<file path="config.mk">
export PLATFORM = asap7
export DESIGN_NAME = instruction_fetch
export DESIGN_NICKNAME = d
export VERILOG_FILES = /design/src/rtl/instruction_fetch_pkg.sv /design/src/rtl/instruction_fetch_prefetch_queue.sv /design/src/rtl/instruction_fetch.sv
export SDC_FILE = /design/constraint.sdc
export NUM_CORES = 1
export LEC_CHECK = 0
export ABC_CLOCK_PERIOD_IN_PS = 450
export BUFFER_PORTS_ARGS = -buffer_cell BUFx2_ASAP7_75t_R
export CAP_MARGIN = 15
export CELL_PAD_IN_SITES_DETAIL_PLACEMENT = 1
export CELL_PAD_IN_SITES_GLOBAL_PLACEMENT = 1
export CORE_UTILIZATION = 45
export CORNER = TC
export CTS_BUF_LIST = BUFx4_ASAP7_75t_R
export DETAILED_ROUTE_END_ITERATION = 8
export GPL_ROUTABILITY_DRIVEN = 0
export GPL_TIMING_DRIVEN = 0
export PLACE_DENSITY = 0.81
export RECOVER_POWER = 25
export SETUP_SLACK_MARGIN = 30.0
export SLEW_MARGIN = 15
export SYNTH_ARGS = -nofsm -noshare
export SYNTH_HDL_FRONTEND = slang
export SYNTH_SLANG_ARGS = --single-unit
export TNS_END_PERCENT = 20
</file>
<file path="constraint.sdc">
# times in ps, capacitances in fF
create_clock -name clk -period 450 [get_ports clk]
set_input_delay 0 -clock clk [delete_from_list [all_inputs] [get_ports clk]]
set_output_delay 0 -clock clk [all_outputs]
set_load 1 [all_outputs]
</file>
<file path="src/rtl/instruction_fetch_pkg.sv">
`default_nettype none
// +----------------------------------------------------------------------+
// | instruction_fetch_pkg                                                |
// | Shared core constants: fetch FSM encoding, reset vector, opcodes.    |
// | Revision: 1.0                                                        |
// +----------------------------------------------------------------------+
package instruction_fetch_pkg;

    localparam logic [31:0] C_RESET_VECTOR   = 32'h0000_0000;
    localparam int unsigned C_PREFETCH_DEPTH = 2;

    typedef logic [1:0] fetch_state_t;
    localparam fetch_state_t ST_READY = 2'd0;
    localparam fetch_state_t ST_WAIT  = 2'd1;
    localparam fetch_state_t ST_DRAIN = 2'd2;

    localparam logic [6:0] C_OPC_LOAD   = 7'b000_0011;
    localparam logic [6:0] C_OPC_OP_IMM = 7'b001_0011;
    localparam logic [6:0] C_OPC_STORE  = 7'b010_0011;
    localparam logic [6:0] C_OPC_OP     = 7'b011_0011;
    localparam logic [6:0] C_OPC_BRANCH = 7'b110_0011;
    localparam logic [6:0] C_OPC_JAL    = 7'b110_1111;

endpackage
`default_nettype wire

</file>
<file path="src/rtl/instruction_fetch_prefetch_queue.sv">
`default_nettype none
// +----------------------------------------------------------------------+
// | prefetch_queue                                                       |
// | Synchronous circular FIFO with push, pop, flush and occupancy count. |
// | Revision: 1.0                                                        |
// +----------------------------------------------------------------------+
module prefetch_queue #(
    parameter int unsigned DEPTH = 2,
    parameter int unsigned WIDTH = 32
) (
    input  logic                         clk,
    input  logic                         reset_n,
    input  logic                         push,
    input  logic [WIDTH-1:0]             push_data,
    input  logic                         pop,
    input  logic                         flush,
    output logic [WIDTH-1:0]             head_data,
    output logic [$clog2(DEPTH+1)-1:0]   count
);

    localparam int unsigned CW = $clog2(DEPTH + 1);
    localparam int unsigned PW = $clog2(DEPTH);

    logic [WIDTH-1:0] r_mem [DEPTH];
    logic [PW-1:0]    r_rd_ptr;
    logic [PW-1:0]    r_wr_ptr;
    logic [CW-1:0]    r_count;
    logic             w_full;
    logic             w_empty;
    logic             w_do_push;
    logic             w_do_pop;

    // Depth need not be a power of two, so pointers wrap explicitly.
    function automatic logic [PW-1:0] next_ptr(input logic [PW-1:0] p);
        return (p == PW'(DEPTH - 1)) ? '0 : p + PW'(1);
    endfunction

    assign w_full    = (r_count == CW'(DEPTH));
    assign w_empty   = (r_count == '0);
    assign w_do_pop  = pop && !w_empty;
    assign w_do_push = push && (!w_full || w_do_pop);

    always_ff @(posedge clk or negedge reset_n) begin
        if (!reset_n) begin
            r_rd_ptr <= '0;
            r_wr_ptr <= '0;
            r_count  <= '0;
        end else if (flush) begin
            r_rd_ptr <= '0;
            r_wr_ptr <= '0;
            r_count  <= '0;
        end else begin
            if (w_do_push) r_wr_ptr <= next_ptr(r_wr_ptr);
            if (w_do_pop)  r_rd_ptr <= next_ptr(r_rd_ptr);
            case ({w_do_push, w_do_pop})
                2'b10:   r_count <= r_count + CW'(1);
                2'b01:   r_count <= r_count - CW'(1);
                default: r_count <= r_count;
            endcase
        end
    end

    always_ff @(posedge clk) begin
        if (w_do_push && !flush) r_mem[r_wr_ptr] <= push_data;
    end

    assign head_data = r_mem[r_rd_ptr];
    assign count     = r_count;

endmodule
`default_nettype wire

</file>
<file path="src/rtl/instruction_fetch.sv">
`default_nettype none
// +----------------------------------------------------------------------+
// | instruction_fetch                                                    |
// | Single-outstanding prefetcher feeding the core from a word queue.    |
// | Revision: 1.0                                                        |
// +----------------------------------------------------------------------+
module instruction_fetch
    import instruction_fetch_pkg::*;
#(
    parameter logic [31:0] RESET_VECTOR   = C_RESET_VECTOR,
    parameter int unsigned PREFETCH_DEPTH = C_PREFETCH_DEPTH
) (
    input  logic        clk,
    input  logic        reset_n,
    input  logic [31:0] program_counter,
    input  logic        instruction_accept,
    output logic [31:0] program_memory_value,
    output logic        instruction_valid,
    output logic        fetch_request,
    output logic [31:0] fetch_address,
    input  logic        fetch_ready,
    input  logic        fetch_response_valid,
    input  logic [31:0] fetch_response_data
);

    localparam int unsigned CW = $clog2(PREFETCH_DEPTH + 1);

    fetch_state_t  r_state;
    fetch_state_t  w_state_next;
    logic [31:2]   r_fetch_pointer;
    logic [31:2]   r_stream_base;
    logic          w_redirect;
    logic          w_handshake;
    logic          w_push;
    logic          w_pop;
    logic          w_q_nonempty;
    logic [CW-1:0] w_q_count;
    logic [31:0]   w_q_head;
    logic          w_unused_pc;

    assign w_unused_pc  = ^program_counter[1:0];
    assign w_redirect   = (program_counter[31:2] != r_stream_base);
    assign w_q_nonempty = (w_q_count != '0);
    assign w_handshake  = fetch_request && fetch_ready;
    // A redirect in the response cycle discards the word instead of queueing it.
    assign w_push       = (r_state == ST_WAIT) && fetch_response_valid && !w_redirect;
    assign w_pop        = instruction_valid && instruction_accept;

    always_ff @(posedge clk or negedge reset_n) begin
        if (!reset_n) r_state <= ST_READY;
        else          r_state <= w_state_next;
    end

    always_comb begin
        w_state_next = r_state;
        case (r_state)
            ST_READY: if (w_handshake) w_state_next = ST_WAIT;
            ST_WAIT: begin
                if (fetch_response_valid) w_state_next = ST_READY;
                else if (w_redirect)      w_state_next = ST_DRAIN;
            end
            ST_DRAIN: if (fetch_response_valid) w_state_next = ST_READY;
            default:  w_state_next = ST_READY;
        endcase
    end

    always_comb begin
        fetch_request        = 1'b0;
        instruction_valid    = 1'b0;
        program_memory_value = 32'h0;
        if (reset_n && (r_state == ST_READY) && (w_q_count < CW'(PREFETCH_DEPTH)) && !w_redirect)
            fetch_request = 1'b1;
        if (w_q_nonempty && !w_redirect) begin
            instruction_valid    = 1'b1;
            program_memory_value = w_q_head;
        end
    end

    always_ff @(posedge clk or negedge reset_n) begin
        if (!reset_n) begin
            r_fetch_pointer <= RESET_VECTOR[31:2];
            r_stream_base   <= RESET_VECTOR[31:2];
        end else if (w_redirect) begin
            r_fetch_pointer <= program_counter[31:2];
            r_stream_base   <= program_counter[31:2];
        end else begin
            if (w_handshake) r_fetch_pointer <= r_fetch_pointer + 30'd1;
            if (w_pop)       r_stream_base   <= r_stream_base + 30'd1;
        end
    end

    assign fetch_address = {r_fetch_pointer, 2'b00};

    prefetch_queue #(
        .DEPTH (PREFETCH_DEPTH),
        .WIDTH (32)
    ) u_prefetch_queue (
        .clk       (clk),
        .reset_n   (reset_n),
        .push      (w_push),
        .push_data (fetch_response_data),
        .pop       (w_pop),
        .flush     (w_redirect),
        .head_data (w_q_head),
        .count     (w_q_count)
    );

endmodule
`default_nettype wire

</file>
-- Word-level counts from Yosys, hierarchy flattened
Memories as Yosys holds them, arrays and structs flattened.
Cells that the tools add are included.
- add/subtract/negate cells: 6
- $mul: 0
- divide/modulo/power cells: 0
- order comparisons: 1
- equal/unequal tests: 9
- shift-type cells: 0
- muxes and demuxes: 22
- bitwise operators: 0
- reductions and logical operators: 24
- operators by type and width (operator ; count):
    two-way mux 30 bit ; 4
    adder 30 x 1 -> 30 bit (second input constant) ; 2
    two-way mux 32 bit ; 1
    inequality test 30 bit ; 1
    logical AND 1 bit ; 11
    two-way mux 1 bit ; 10
    two-way mux 2 bit ; 5
    nonzero test 2 bit ; 5
    == test 2 bit (second input constant) ; 3
    case mux 2 bit (3 select lines) ; 1
    == test 2 x 1 -> 1 bit (second input constant) ; 2
    logical NOT 2 bit ; 2
    inequality test 2 bit (second input constant) ; 2
    case mux 2 bit (2 select lines) ; 1
    logical NOT 1 bit ; 3
    inequality test 3 x 2 -> 1 bit (second input constant) ; 1
    AND reduction 3 bit ; 1
    nonzero test 3 bit ; 1
    adder 1 bit (second input constant) ; 2
    adder 2 x 1 -> 2 bit (second input constant) ; 1
    < comparator 2 bit (second input constant) ; 1
    subtractor 2 x 1 -> 2 bit (second input constant) ; 1
    logical OR 1 bit ; 1
- register bits after elaboration: 66
- bits in latches: 0
- bits in writable memories: 64
- bits in read-only memories: 0
- input bits: 69
- output and inout bits: 66
- word-level logic and storage cells: 69
- memories kept: 1
- memory list (memory ; words ; width ; rd ports ; clocked after Yosys merged registers in ; wr ports ; line ; text):
    u_prefetch_queue.r_mem ; 2 ; 32 ; 1 ; 0 ; 1 ; instruction_fetch_prefetch_queue.sv:24 ; logic [WIDTH-1:0] r_mem [DEPTH];

-- Depth between registers and ports, before layout
Gate-level depths: netlist of the first run.
- word-level depth: 11
- mapped depth: 10

-- Hierarchy
A second synthesis of the first run with hierarchy kept.
- cell total of the unflattened synthesis: 849
- area, all modules: 110.502 sq um
- by module, submodules not included (module ; instances ; cells each ; area an instance (sq um) ; sequential area each (sq um)):
    instruction_fetch ; 1 ; 469 ; 63.904 ; 23.503
    prefetch_queue ; 1 ; 380 ; 46.598 ; 20.179

-- Least setup slack after synthesis of the first run
No wires, ideal clock.
- kind: reg-to-reg
- from: reg r_stream_base[16] (netlist bit)
- to: reg r_stream_base[31] (netlist bit)
- library setup time: 18.8 ps
- arrival: 357.9 ps
- data required time: 431.2 ps
- path slack: 73.3 ps
- cell stages (with the launch flop): 9
- path buffers: 1
- period minus slack after synthesis: 376.7 ps
- path through: DFFASRHQNx1 -> BUFx6f -> OR4x1 -> OR4x1 -> OR3x2 -> OR5x1 -> OR4x1 -> XOR2x2 -> AO21x2
- longest elaborated chain between the ends: 6
- elaborated cells on any way between the ends: 9
- RTL lines (element ; line ; text):
    start: declaration ; instruction_fetch.sv:31 ; logic [31:2] r_stream_base;
    start signal: assignment ; instruction_fetch.sv:82 ; r_stream_base <= RESET_VECTOR[31:2];
    start signal: assignment ; instruction_fetch.sv:85 ; r_stream_base <= program_counter[31:2];
    start signal: assignment ; instruction_fetch.sv:88 ; if (w_pop) r_stream_base <= r_stream_base + 30'd1;
    parallel branches: the longest is 6 deep, another holds adder 30 x 1 -> 30 bit ; - ;
Parallel ways; which one is timed is not known. The select of a mux whose other input is x is not followed.
A chain may end at the register's enable or synchronous reset.

-- Final worst setup path of the first run
- from: reg r_stream_base[11] (netlist bit)
- to: reg r_fetch_pointer[22] (netlist bit)
- longest elaborated chain between the ends: 6
- elaborated cells on any way between the ends: 7
- RTL lines (element ; line ; text):
    inequality test 30 bit (*) ; instruction_fetch.sv:42 ; assign w_redirect = (program_counter[31:2] != r_stream_base);
    logical NOT 1 bit ; instruction_fetch.sv:71 ; if (reset_n && (r_state == ST_READY) && (w_q_count < CW'(PREFETCH_DEPTH)) && !w_redirect)
    logical AND 1 bit ; instruction_fetch.sv:71 ;
    two-way mux 1 bit ; instruction_fetch.sv:71 ;
    logical AND 1 bit ; instruction_fetch.sv:44 ; assign w_handshake = fetch_request && fetch_ready;
    nonzero test 2 bit (no source line) ; - ;
    end signal: assignment ; instruction_fetch.sv:81 ; r_fetch_pointer <= RESET_VECTOR[31:2];
    end signal: assignment ; instruction_fetch.sv:84 ; r_fetch_pointer <= program_counter[31:2];
    end signal: assignment ; instruction_fetch.sv:87 ; if (w_handshake) r_fetch_pointer <= r_fetch_pointer + 30'd1;
    end: declaration ; instruction_fetch.sv:30 ; logic [31:2] r_fetch_pointer;
Every way passes the cells marked *; elsewhere a longest branch is shown, timed or not.

==> metrics.yaml, run 1 <==
clock_network:
  cts_root_buf: "BUFx4"
  tritoncts: "built"
  htree_levels: 4
  cts_inserted_buffers: 17
  cts_buffer_depth: 2
  clock_latency_ps: 77
  cts.clk_slew.worst_paths_ps: 27
  cts_num_sinks: 130
synth:
  synth_fa_ha_area_share_pct: 0
  synth_seq_cells: 130
  synthXorXnorAreaFrac_pct: 10.6
  ys_types: 32
  ys_top_cells_by_area: "DFFASRHQNx1 (24%), DFFHQNx1 (18%), AO21x1 (7.0%), NAND2x1 (6.9%), XOR2x2 (5.6%)"
  syn_inst: 781
  seq_area_frac_synth_pct: 41.3
  syn-cell-area_sq_um: 106
  synth-simple-area-share_pct: 26.2
  yosysWarnings: 1
  synth.largest_area_cell: "DFFASRHQNx1"
  synth.avg_cell_area_sq_um: 0.135
  synth_compound_area_share_pct: 15.8
  synth_comb_area_leader: "simple AND/OR/NAND/NOR gates"
  synth_top_area_share_pct: 23.6
final_layout:
  layout.nets: 1340
  fin_cells: 1396
  area_growth_pct: 38.2
  fillers: 1866
  antenna_cells: 0
  stdcell_area_sq_um: 146
  layout-drive-gt1-share_pct: 53.6
  final_common_cell: "BUFx2"
  layout_common_cells: "BUFx2 (422), AO21x1 (85), NAND2x1 (83)"
floorplanning:
  start_util_pct: 45.8
  rows: 56
  core_area_sq_um: 231
  pin_count: 135
  die_area_sq_um: 300
  die_x_microns: 17.3
  die_h_microns: 17.3
sta:
  finalCriticalPeriod_ps: 422
  slew_violations: 37
  fin_hold_ws_ps: 3.12
  tightest_slew_ps: 339
  final_hold_viol_count: 0
  skew_ps: 6.58
  setup_viol: 0
  slew_headroom_pct: -5.81
  fin_crit_sh_pct: 93.7
  grt_setup_unrepaired: "yes"
  setup-tns-final_ps: 0
  fmax_mhz: 2370
setup_path:
  cp-start-kind: "flip-flop"
  slowest_delay_ps: 67
  path_common_cell: "BUFx2"
  cp_slowest_cell: "DFFASRHQNx1"
  crit_fanout: 10
  critPathCaptureType: "flip-flop"
  critPathArrivalTime_ps: 479
  cp.required_ps: 507
  path_class: "flip-flop to flip-flop"
  crit_chain: "XOR2x2 > AND4x1 > AND5x1 > AND5x2 > BUFx3 > AND2x2 > BUFx2 > BUFx2 > AO21x1"
worst_hold_path:
  hold_path_class: "input port to flip-flop"
detailed_routing:
  drt-initial-drc-count: 104
  routed_via_density: 6.89
  wl_per_cell_microns: 2.39
  dr_total_vias: 9618
  dr.pass1.iters: 4
  drtAntennaViolNets: 0
  drc: 0
  routed_wl_microns: 3340
global_route:
  grt_usage_pct: 12.9
  grt_overflow_total: 0
  grt_pass1_wl_microns: 4900
  grt_pass1_vias: 9156
  grt_max_degree: 67
placed_design:
  place_hpwl_microns: 1890
  io_buffer_count: 129
  dp_cells: 1088
  placed_area_sq_um: 121
power:
  pwr-share-clk_pct: 36.3
  swShare_pct: 32.0
  p_per_area_nw_per_um2: 4660
  comb_power_share_pct: 17.4
  ir_drop_mv: 1.86
  power_w: 0.000682
  power.leakage_nw: 126
  internal-power_w: 0.000464
  power_switching_w: 0.000218
  seqPwrFrac_pct: 46.3
run_status:
  status: "finished, violations left"
  violations: "slew limit"
run:
  maxCapViolCount: 0
## per-stage QoR
stage	setup WS [ps]	utilization [%]
2_1_floorplan	73.3	-
3_3_place_gp	0.250	52.5
3_5_place_dp	37.2	52.5
4_1_cts	33.7	62.1
5_1_grt	24.6	63.3
6_report	28.2	63.3
## cells in the mapped netlist (all sizes together)
| cell | count |
|---|---|
| OR3 | 37 |
| BUF | 43 |
| NOR2 | 50 |
| NOR3 | 2 |
| OR4 | 17 |
| OA21 | 34 |
| AND3 | 11 |
| AO21 | 86 |
| AOI21 | 3 |
| TIELO | 1 |
| OR2 | 22 |
| DFFASRHQN | 66 |
| XNOR2 | 33 |
| AND5 | 8 |
| DFFHQN | 64 |
| TIEHI | 1 |
| OR5 | 11 |
| NAND2 | 83 |
| OA211 | 38 |
| AND4 | 18 |
| INV | 70 |
| NAND3 | 1 |
| OAI21 | 5 |
| AND2 | 38 |
| XOR2 | 37 |
| AOI22 | 2 |
## flip-flops by register name, indices dropped and copies added, names as in the netlist
| register | count |
|---|---|
| u_prefetch_queue.r_rd_ptr | 1 |
| u_prefetch_queue.count | 2 |
| r_stream_base | 30 |
| u_prefetch_queue.r_wr_ptr | 1 |
| r_fetch_pointer | 30 |
| r_state | 2 |
| u_prefetch_queue.r_mem | 64 |
## cells by family after synthesis
| logic type | after synthesis |
|---|---|
| buf+inv | 113 |
| other cells | 2 |
| flops | 130 |
| simple gates | 298 |
| xor+xnor | 70 |
| compound gates | 168 |
## cell type report
class | instances | area, sq um | share of cell area [%]
clock inverters | 15 | 2.35 | 1.61
multi-input cells | 536 | 55.8 | 38.2
plain buffers | 43 | 3.67 | 2.51
repair buffers | 405 | 29.7 | 20.3
clock buffers | 17 | 1.74 | 1.19
flip-flops and latches | 130 | 43.7 | 29.9
inverters | 70 | 3.06 | 2.09
tie cells | 68 | 2.97 | 2.03
well taps | 112 | 3.27 | 2.23
## power by group through the flow
| stage | clock, W | combinational (W) | sequential, W |
|---|---|---|---|
| final | 0.000248 | 0.000118 | 0.000316 |
| after global routing | 0.000259 | 0.000123 | 0.000317 |
| after CTS | 0.000248 | 0.000109 | 0.000315 |
| after detailed placement | 0 | 0.0000778 | 0.000328 |
| after global placement | 0 | 0.0000773 | 0.000328 |
| after floorplan | 0 | 0.0000503 | 0.000326 |
## worst max-delay path: cells and delay by family, from the launching register on
kind,cells,cell delay [ps]
AOI/OAI and AO/OA,1,24
xor gates and xnor gates,1,42
DFF,1,67
buffers and inverters,3,114
and+or+nand+nor,4,146
## final timing paths
| path | from | slack [ps] | to | cells past startpoint |
|---|---|---|---|---|
| worst max-delay path | r_stream_base[11] | 28 | r_fetch_pointer[22] | 9 |
| worst min-delay path | program_counter[25] | 3 | r_stream_base[25] | 5 |
| worst max register to register | r_stream_base[11] | 28 | r_fetch_pointer[22] | 9 |
| worst min register to register | u_prefetch_queue.r_mem[0][17] | 66 | u_prefetch_queue.r_mem[0][17] | 2 |
| max in group asynchronous | reset_n | 302 | r_stream_base[18] | 6 |
| min in group asynchronous | reset_n | 56 | r_fetch_pointer[11] | 6 |
## routing by layer
layer | global-route usage (%) | part of all wire, % | wire length, microns
M7 | 0 | 0 | 0
M6 | 0 | 0 | 0
M5 | 2.97 | 2.9 | 96
M4 | 2.40 | 9.0 | 302
M3 | 29.0 | 53 | 1770
M2 | 28.1 | 35 | 1170
## repair_timing
| item | 4_1_cts | 5_1_grt |
|---|---|---|
| pin swaps | 1 | 0 |
| hold endpoints to repair | 193 | 27 |
| hold buffers | 227 | 36 |
| setup endpoints to repair | 33 | 76 |
| setup buffers | 12 | 1 |
Note: power is estimated with default switching activity, not from simulation.
==> inputs of run 2 (changes only) <==
--- a/config.mk
+++ b/config.mk
@@ -5,7 +5,7 @@
 export SDC_FILE = /design/constraint.sdc
 export NUM_CORES = 1
 export LEC_CHECK = 0
-export ABC_CLOCK_PERIOD_IN_PS = 450
+export ABC_CLOCK_PERIOD_IN_PS = 520
 export BUFFER_PORTS_ARGS = -buffer_cell BUFx2_ASAP7_75t_R
 export CAP_MARGIN = 15
 export CELL_PAD_IN_SITES_DETAIL_PLACEMENT = 1
@@ -13,6 +13,7 @@
 export CORE_UTILIZATION = 45
 export CORNER = TC
 export CTS_BUF_LIST = BUFx4_ASAP7_75t_R
+export CTS_CLUSTER_DIAMETER = 20
 export DETAILED_ROUTE_END_ITERATION = 8
 export GPL_ROUTABILITY_DRIVEN = 0
 export GPL_TIMING_DRIVEN = 0
==> constraint.sdc (replaced) <==
# times in ps, capacitances in fF
create_clock -name clk -period 520 [get_ports clk]
set_input_delay 0 -clock clk [delete_from_list [all_inputs] [get_ports clk]]
set_output_delay 0 -clock clk [all_outputs]
set_load 1 [all_outputs]
==> metrics.yaml, run 2 (same netlist as run 1, synthesis figures left out) <==
run_status:
  status: "finished, violations left"
  violations: "slew limit"
placed_design:
  place_hpwl_microns: 1890  # unchanged
  placed_area_sq_um: 121  # unchanged
  dp_slack_ps: 107  # +70.0 ps
  io_buffer_count: 129  # unchanged
clock_network:
  tritoncts: "built"
  htree_levels: 4  # unchanged
  clock_latency_ps: 77  # about the same
  cts_root_buf: "BUFx4"
  cts_inserted_buffers: 17  # unchanged
  cts.clk_slew.worst_paths_ps: 27  # about the same
  cts_num_sinks: 130  # unchanged
  cts_buffer_depth: 2  # unchanged
floorplanning:
  start_util_pct: 45.8  # unchanged
  pin_count: 135  # unchanged
  die_x_microns: 17.3  # unchanged
  die_area_sq_um: 300  # unchanged
  rows: 56  # unchanged
  core_area_sq_um: 231  # unchanged
  die_h_microns: 17.3  # unchanged
sta:
  slew_violations: 47  # +27%
  fin_crit_sh_pct: 90.3
  tightest_slew_ps: 340  # +1.08 ps
  grt_setup_unrepaired: "no"
  fin_hold_ws_ps: 2.46  # -0.664 ps
  slew_headroom_pct: -6.15  # -0.34 points
  setup_viol: 0  # unchanged
  setup-tns-final_ps: 0  # unchanged
  worst_slack_ps: 50.4  # +22.2 ps
  skew_ps: 6.81  # +0.230 ps
  finalCriticalPeriod_ps: 470
  fmax_mhz: 2130
  final_hold_viol_count: 0  # unchanged
setup_path:
  path_common_cell: "BUFx2"
  crit_fanout: 10  # unchanged
  path_buf_inv: 2  # -1
  r2r_end: "r_fetch_pointer[27]"
  cp-start-kind: "flip-flop"
  critPathArrivalTime_ps: 470  # -9 ps
  slowest_delay_ps: 80  # +13 ps
  r2r_cells: 9  # unchanged
  crit_family: "simple AND/OR/NAND/NOR gates"
  cp_slowest_cell: "DFFASRHQNx1"
  critPathCaptureType: "output pin"
  crit_chain: "XOR2x2 > AND4x1 > AND5x1 > AND3x1 > AND3x2 > BUFx2 > OA211x2 > BUFx2"
  r2r-start: "r_stream_base[17]"
  path_class: "flip-flop to output pin"
  cp.required_ps: 520  # +13 ps
  r2r_slack_ps: 92  # +64 ps
power:
  seqPwrFrac_pct: 46.7  # +0.4 points
  swShare_pct: 31.9  # -0.092 points
  ir_drop_mv: 2.12  # +14%
  power_w: 0.000588  # -14%
  comb_power_share_pct: 16.9  # -0.5 points
  power.leakage_nw: 124  # -2.0%
  internal-power_w: 0.000400  # -14%
  pwr-share-clk_pct: 36.4  # about the same
  power_switching_w: 0.000187  # -14%
  p_per_area_nw_per_um2: 4050  # -13%
final_layout:
  stdcell_area_sq_um: 145  # -0.89%
  final_common_cell: "BUFx2"
  largest_reg_flops: 64  # unchanged
  layout_common_cells: "BUFx2 (428), AO21x1 (85), NAND2x1 (83)"
  antenna_cells: 0  # unchanged
  fillers: 1863  # -0.16%
  area_growth_pct: 37.0
  layout.nets: 1331  # -0.67%
  layout-drive-gt1-share_pct: 53.2  # -0.41 points
  reg.largest.list: "u_prefetch_queue.r_mem: 64 flops, r_fetch_pointer: 30 flops, r_stream_base: 30 flops"
  largest_register: "u_prefetch_queue.r_mem"
worst_hold_path:
  hp-start: "program_counter[25]"
  hold_end: "r_stream_base[25]"
  hold_path_class: "input port to flip-flop"
  hold_depth: 5  # unchanged
global_route:
  grt_pass1_vias: 9060  # -1.0%
  grt_pass1_wl_microns: 4830  # -1.5%
  grt_overflow_total: 0  # unchanged
  grt_usage_pct: 12.7  # -0.19 points
  grt_max_degree: 67  # unchanged
detailed_routing:
  routed_via_density: 6.83  # -0.83%
  drtAntennaViolNets: 0  # unchanged
  dr.pass1.iters: 3  # -1
  drt-initial-drc-count: 127  # +22%
  dr_wl_m3_microns: 1730  # -2.4%
  dr_total_vias: 9477  # -1.5%
  drc: 0  # unchanged
  wl_per_cell_microns: 2.37  # -1.2%
  wl_m2_microns: 1150  # -1.9%
  routed_wl_microns: 3280  # -1.8%
  wl_m4_microns: 291  # -3.6%
run:
  maxCapViolCount: 0  # unchanged
[run 2: cell count changes in the layout (fill, tap and decap cells not counted)]
| cell | previous run | this run |
|---|---|---|
| AND3x2 | 0 | 1 |
| AND3x4 | 2 | 0 |
| BUFx6f | 5 | 1 |
| AND3x1 | 9 | 10 |
| BUFx4f | 2 | 3 |
| BUFx3 | 19 | 7 |
| BUFx2 | 422 | 428 |
[run 2: per-layer routing]
| metal | vias to the layer above | part of all wire [%] | global-route usage [%] |
|---|---|---|---|
| M6 | 0 | 0 | 0 |
| M2 | 5236 | 35 | 27.7 |
| M1 | 3518 | - | - |
| M3 | 623 | 53 | 28.1 |
| M4 | 100 | 8.9 | 2.65 |
| M7 | - | 0 | 0 |
| M5 | 0 | 3.4 | 3.15 |
[run 2: worst max-delay path by stage]
stage | depth (start not counted) | to | from | slack [ps]
after floorplan | 8 | r_stream_base[31] | r_stream_base[16] | 143
after global placement | 8 | r_fetch_pointer[9] | reset_n | 70
after detailed placement | 8 | r_fetch_pointer[22] | r_stream_base[2] | 107
after CTS | 8 | program_memory_value[27] | r_stream_base[2] | 40
after global routing | 8 | program_memory_value[2] | r_stream_base[17] | 38
final | 8 | program_memory_value[2] | r_stream_base[17] | 50
[run 2: worst register-to-register path: cells and delay by family, from the launching register on]
family | cells | stage delay (ps)
flip-flops | 1 | 80
AND/OR/NAND/NOR | 5 | 200
AO/OA/AOI/OAI | 1 | 22
XOR/XNOR | 1 | 47
buffers and inverters | 2 | 75
[run 2: per-stage QoR]
stage / util (%) / instances
floorplan: - / 847
CTS: 61.5 / 1347
global placement: 52.5 / 1088
finish: 62.7 / 1387
global route: 62.7 / 1387
detailed placement: 52.5 / 1088
[run 2: power groups by stage]
stage	registers, W	clock network [W]	logic (W)
after CTS	0.000274	0.000215	0.0000920
after detailed placement	0.000283	0	0.0000673
after global routing	0.000275	0.000223	0.000104
after global placement	0.000283	0	0.0000669
after floorplan	0.000282	0	0.0000435
final	0.000274	0.000214	0.0000995
[run 2: timing repair]
item | CTS | global route
setup endpoints to repair | 0 | 29
setup buffers | 0 | 2
endpoints found under the hold margin | 194 | 28
hold buffers | 227 | 38
[run 2: final cells by class]
| type | instances | area, sq um | area share [%] |
|---|---|---|---|
| Timing Repair Buffer | 396 | 28.9 | 19.9 |
| Inverter | 70 | 3.06 | 2.11 |
| Clock inverter | 15 | 2.35 | 1.62 |
| Buffer | 43 | 3.41 | 2.35 |
| Multi-Input combinational cell | 536 | 55.6 | 38.3 |
| Tap cell | 112 | 3.27 | 2.25 |
| Clock buffer | 17 | 1.74 | 1.20 |
| Tie cell | 68 | 2.97 | 2.05 |
| Sequential cell | 130 | 43.7 | 30.1 |
==> inputs of run 3 (changes only) <==
--- a/config.mk
+++ b/config.mk
@@ -10,14 +10,13 @@
 export CAP_MARGIN = 15
 export CELL_PAD_IN_SITES_DETAIL_PLACEMENT = 1
 export CELL_PAD_IN_SITES_GLOBAL_PLACEMENT = 1
-export CORE_UTILIZATION = 45
+export CORE_UTILIZATION = 40
 export CORNER = TC
-export CTS_BUF_LIST = BUFx4_ASAP7_75t_R
 export CTS_CLUSTER_DIAMETER = 20
 export DETAILED_ROUTE_END_ITERATION = 8
 export GPL_ROUTABILITY_DRIVEN = 0
 export GPL_TIMING_DRIVEN = 0
-export PLACE_DENSITY = 0.81
+export PLACE_DENSITY = 0.74
 export RECOVER_POWER = 25
 export SETUP_SLACK_MARGIN = 30.0
 export SLEW_MARGIN = 15
==> metrics.yaml, run 3 (same netlist as run 1, synthesis figures left out) <==
clock_network:
  htree_levels: 4  # unchanged
  clock_latency_ps: 85  # +7 ps
  cts_buffer_depth: 2  # unchanged
  cts_num_sinks: 130  # unchanged
  cts_root_buf: "BUFx4"
  tritoncts: "built"
  cts_inserted_buffers: 17  # unchanged
  cts.clk_slew.worst_paths_ps: 17  # -10 ps
setup_path:
  critPathCaptureType: "output pin"
  path_class: "flip-flop to output pin"
  r2r_end: "r_stream_base[25]"
  critPathArrivalTime_ps: 475  # +6 ps
  cp-start-kind: "flip-flop"
  r2r-start: "r_stream_base[17]"
  r2r_slack_ps: 90  # -2 ps
  r2r_cells: 9  # unchanged
  crit_fanout: 10  # unchanged
  cp.required_ps: 520  # about the same
floorplanning:
  core_area_sq_um: 258  # +12%
  pin_count: 135  # unchanged
  die_h_microns: 18.3  # +5.4%
  die_x_microns: 18.3  # +5.4%
  rows: 59  # +5.4%
  start_util_pct: 41.0  # -4.8 points
  die_area_sq_um: 334  # +11%
worst_hold_path:
  hold_end: "r_stream_base[21]"
  hold_path_class: "input port to flip-flop"
  hp-start: "program_counter[21]"
  hold_depth: 5  # unchanged
sta:
  skew_ps: 5.97  # -0.833 ps
  setup-tns-final_ps: 0  # unchanged
  slew_violations: 15  # -68%
  final_hold_viol_count: 0  # unchanged
  slew_headroom_pct: -0.626  # +5.5 points
  fin_hold_ws_ps: 2.01  # -0.455 ps
  fin_crit_sh_pct: 91.4  # +1.1 points
  worst_slack_ps: 44.5  # -5.90 ps
  tightest_slew_ps: 322  # -17.7 ps
  setup_viol: 0  # unchanged
  fmax_mhz: 2100  # -1.2%
  grt_setup_unrepaired: "no"
  finalCriticalPeriod_ps: 475  # +5.90 ps
placed_design:
  io_buffer_count: 129  # unchanged
  dp_cells: 1094  # +0.55%
  dp_slack_ps: 101  # -6.07 ps
  place_hpwl_microns: 1930  # +1.9%
final_layout:
  layout-drive-gt1-share_pct: 53.2  # unchanged
  largest_reg_flops: 64  # unchanged
  reg.largest.list: "u_prefetch_queue.r_mem: 64 flops, r_fetch_pointer: 30 flops, r_stream_base: 30 flops"
  layout_common_cells: "BUFx2 (430), AO21x1 (85), NAND2x1 (83)"
  layout.nets: 1331  # unchanged
  final_common_cell: "BUFx2"
  largest_register: "u_prefetch_queue.r_mem"
  area_growth_pct: 40.4
  antenna_cells: 0  # unchanged
  fin_cells: 1393  # +0.43%
detailed_routing:
  routed_wl_microns: 3060  # -6.7%
  dr_wl_m3_microns: 1550  # -10%
  drt-initial-drc-count: 203  # +60%
  dr.pass1.iters: 4  # +1
  wl_per_cell_microns: 2.20  # -7.1%
  drc: 0  # unchanged
  routed_via_density: 6.58  # -3.7%
  wl_m4_microns: 272  # -6.5%
  wl_m2_microns: 1150  # unchanged
  drtAntennaViolNets: 0  # unchanged
  dr_total_vias: 9167  # -3.3%
global_route:
  grt_usage_pct: 10.8  # -1.9 points
  grt_pass1_vias: 8844  # -2.4%
  grt_pass1_wl_microns: 4650  # -3.7%
  grt_overflow_total: 0  # unchanged
  grt_max_degree: 67  # unchanged
power:
  power.leakage_nw: 129  # +4.1%
  p_per_area_nw_per_um2: 4960  # +22%
  ir_drop_mv: 2.14  # +1.1%
run_status:
  violations: "slew limit"
  status: "finished, violations left"
run:
  maxCapViolCount: 0  # unchanged
## run 3: cell types whose count changed in the layout (fill, tap and decap cells not counted), sizes merged
| cell | before | now |
|---|---|---|
| CKINVDC | 4 | 7 |
| INV | 81 | 75 |
| BUF | 456 | 459 |
## run 3: critical path: stages (launching register included)
cell and delay, ps:
DFFASRHQNx1 74, XOR2x2 46, AND4x1 32, AND5x1 38, AND3x1 52, AND3x2 53, BUFx2 38, OA211x2 34
BUFx2 20
## run 3: area by class of cell
cell class | instances | area (sq um)
plain buffers | 43 | 3.41
clock buffers | 20 | 4.68
clock inverters | 12 | 2.86
fillers | 2027 | 110
inverters | 70 | 3.06
multi-input cells | 536 | 55.6
flip-flops and latches | 130 | 43.7
well taps | 118 | 3.44
tie cells | 68 | 2.97
repair buffers | 396 | 28.9
## run 3: metrics by stage
step           power, W  instance area [sq um]  util (%)
6_report       0.000737                    149      57.6
4_1_cts        0.000734                    146      56.5
2_1_floorplan  0.000326                    109         -
5_1_grt        0.000754                    149      57.6
3_3_place_gp   0.000351                    122      47.1
3_5_place_dp   0.000351                    122      47.1
## run 3: how the worst max path moves through the flow
stage | from | end | slack, ps | depth (start not counted)
4_1_cts | r_stream_base[2] | program_memory_value[20] | 34 | 8
5_1_grt | r_stream_base[2] | program_memory_value[7] | 33 | 8
2_1_floorplan | r_stream_base[16] | r_stream_base[31] | 143 | 8
3_3_place_gp | reset_n | r_fetch_pointer[9] | 68 | 8
3_5_place_dp | r_stream_base[2] | r_fetch_pointer[17] | 101 | 8
6_report | r_stream_base[17] | program_memory_value[7] | 45 | 8
## run 3: timing repair
item | 4_1_cts | 5_1_grt
setup endpoints to repair | 0 | 29
hold buffers | 228 | 39
setup buffers | 0 | 0
endpoints found under the hold margin | 195 | 27
## run 3: report_power, final
part	switching [W]	internal [W]	leakage, nW
sequential	0.00000940	0.000267	25.2
combinational	0.0000396	0.0000584	94.8
clock	0.000153	0.000210	9.08
## run 3: per-layer routing
metal | global-route usage (%) | vias to the layer above | part of all wire [%]
M4 | 2.84 | 85 | 8.9
M1 | - | 3518 | -
M3 | 22.8 | 511 | 51
M5 | 2.88 | 0 | 2.9
M7 | 0 | - | 0
M2 | 24.2 | 5053 | 38
M6 | 0 | 0 | 0
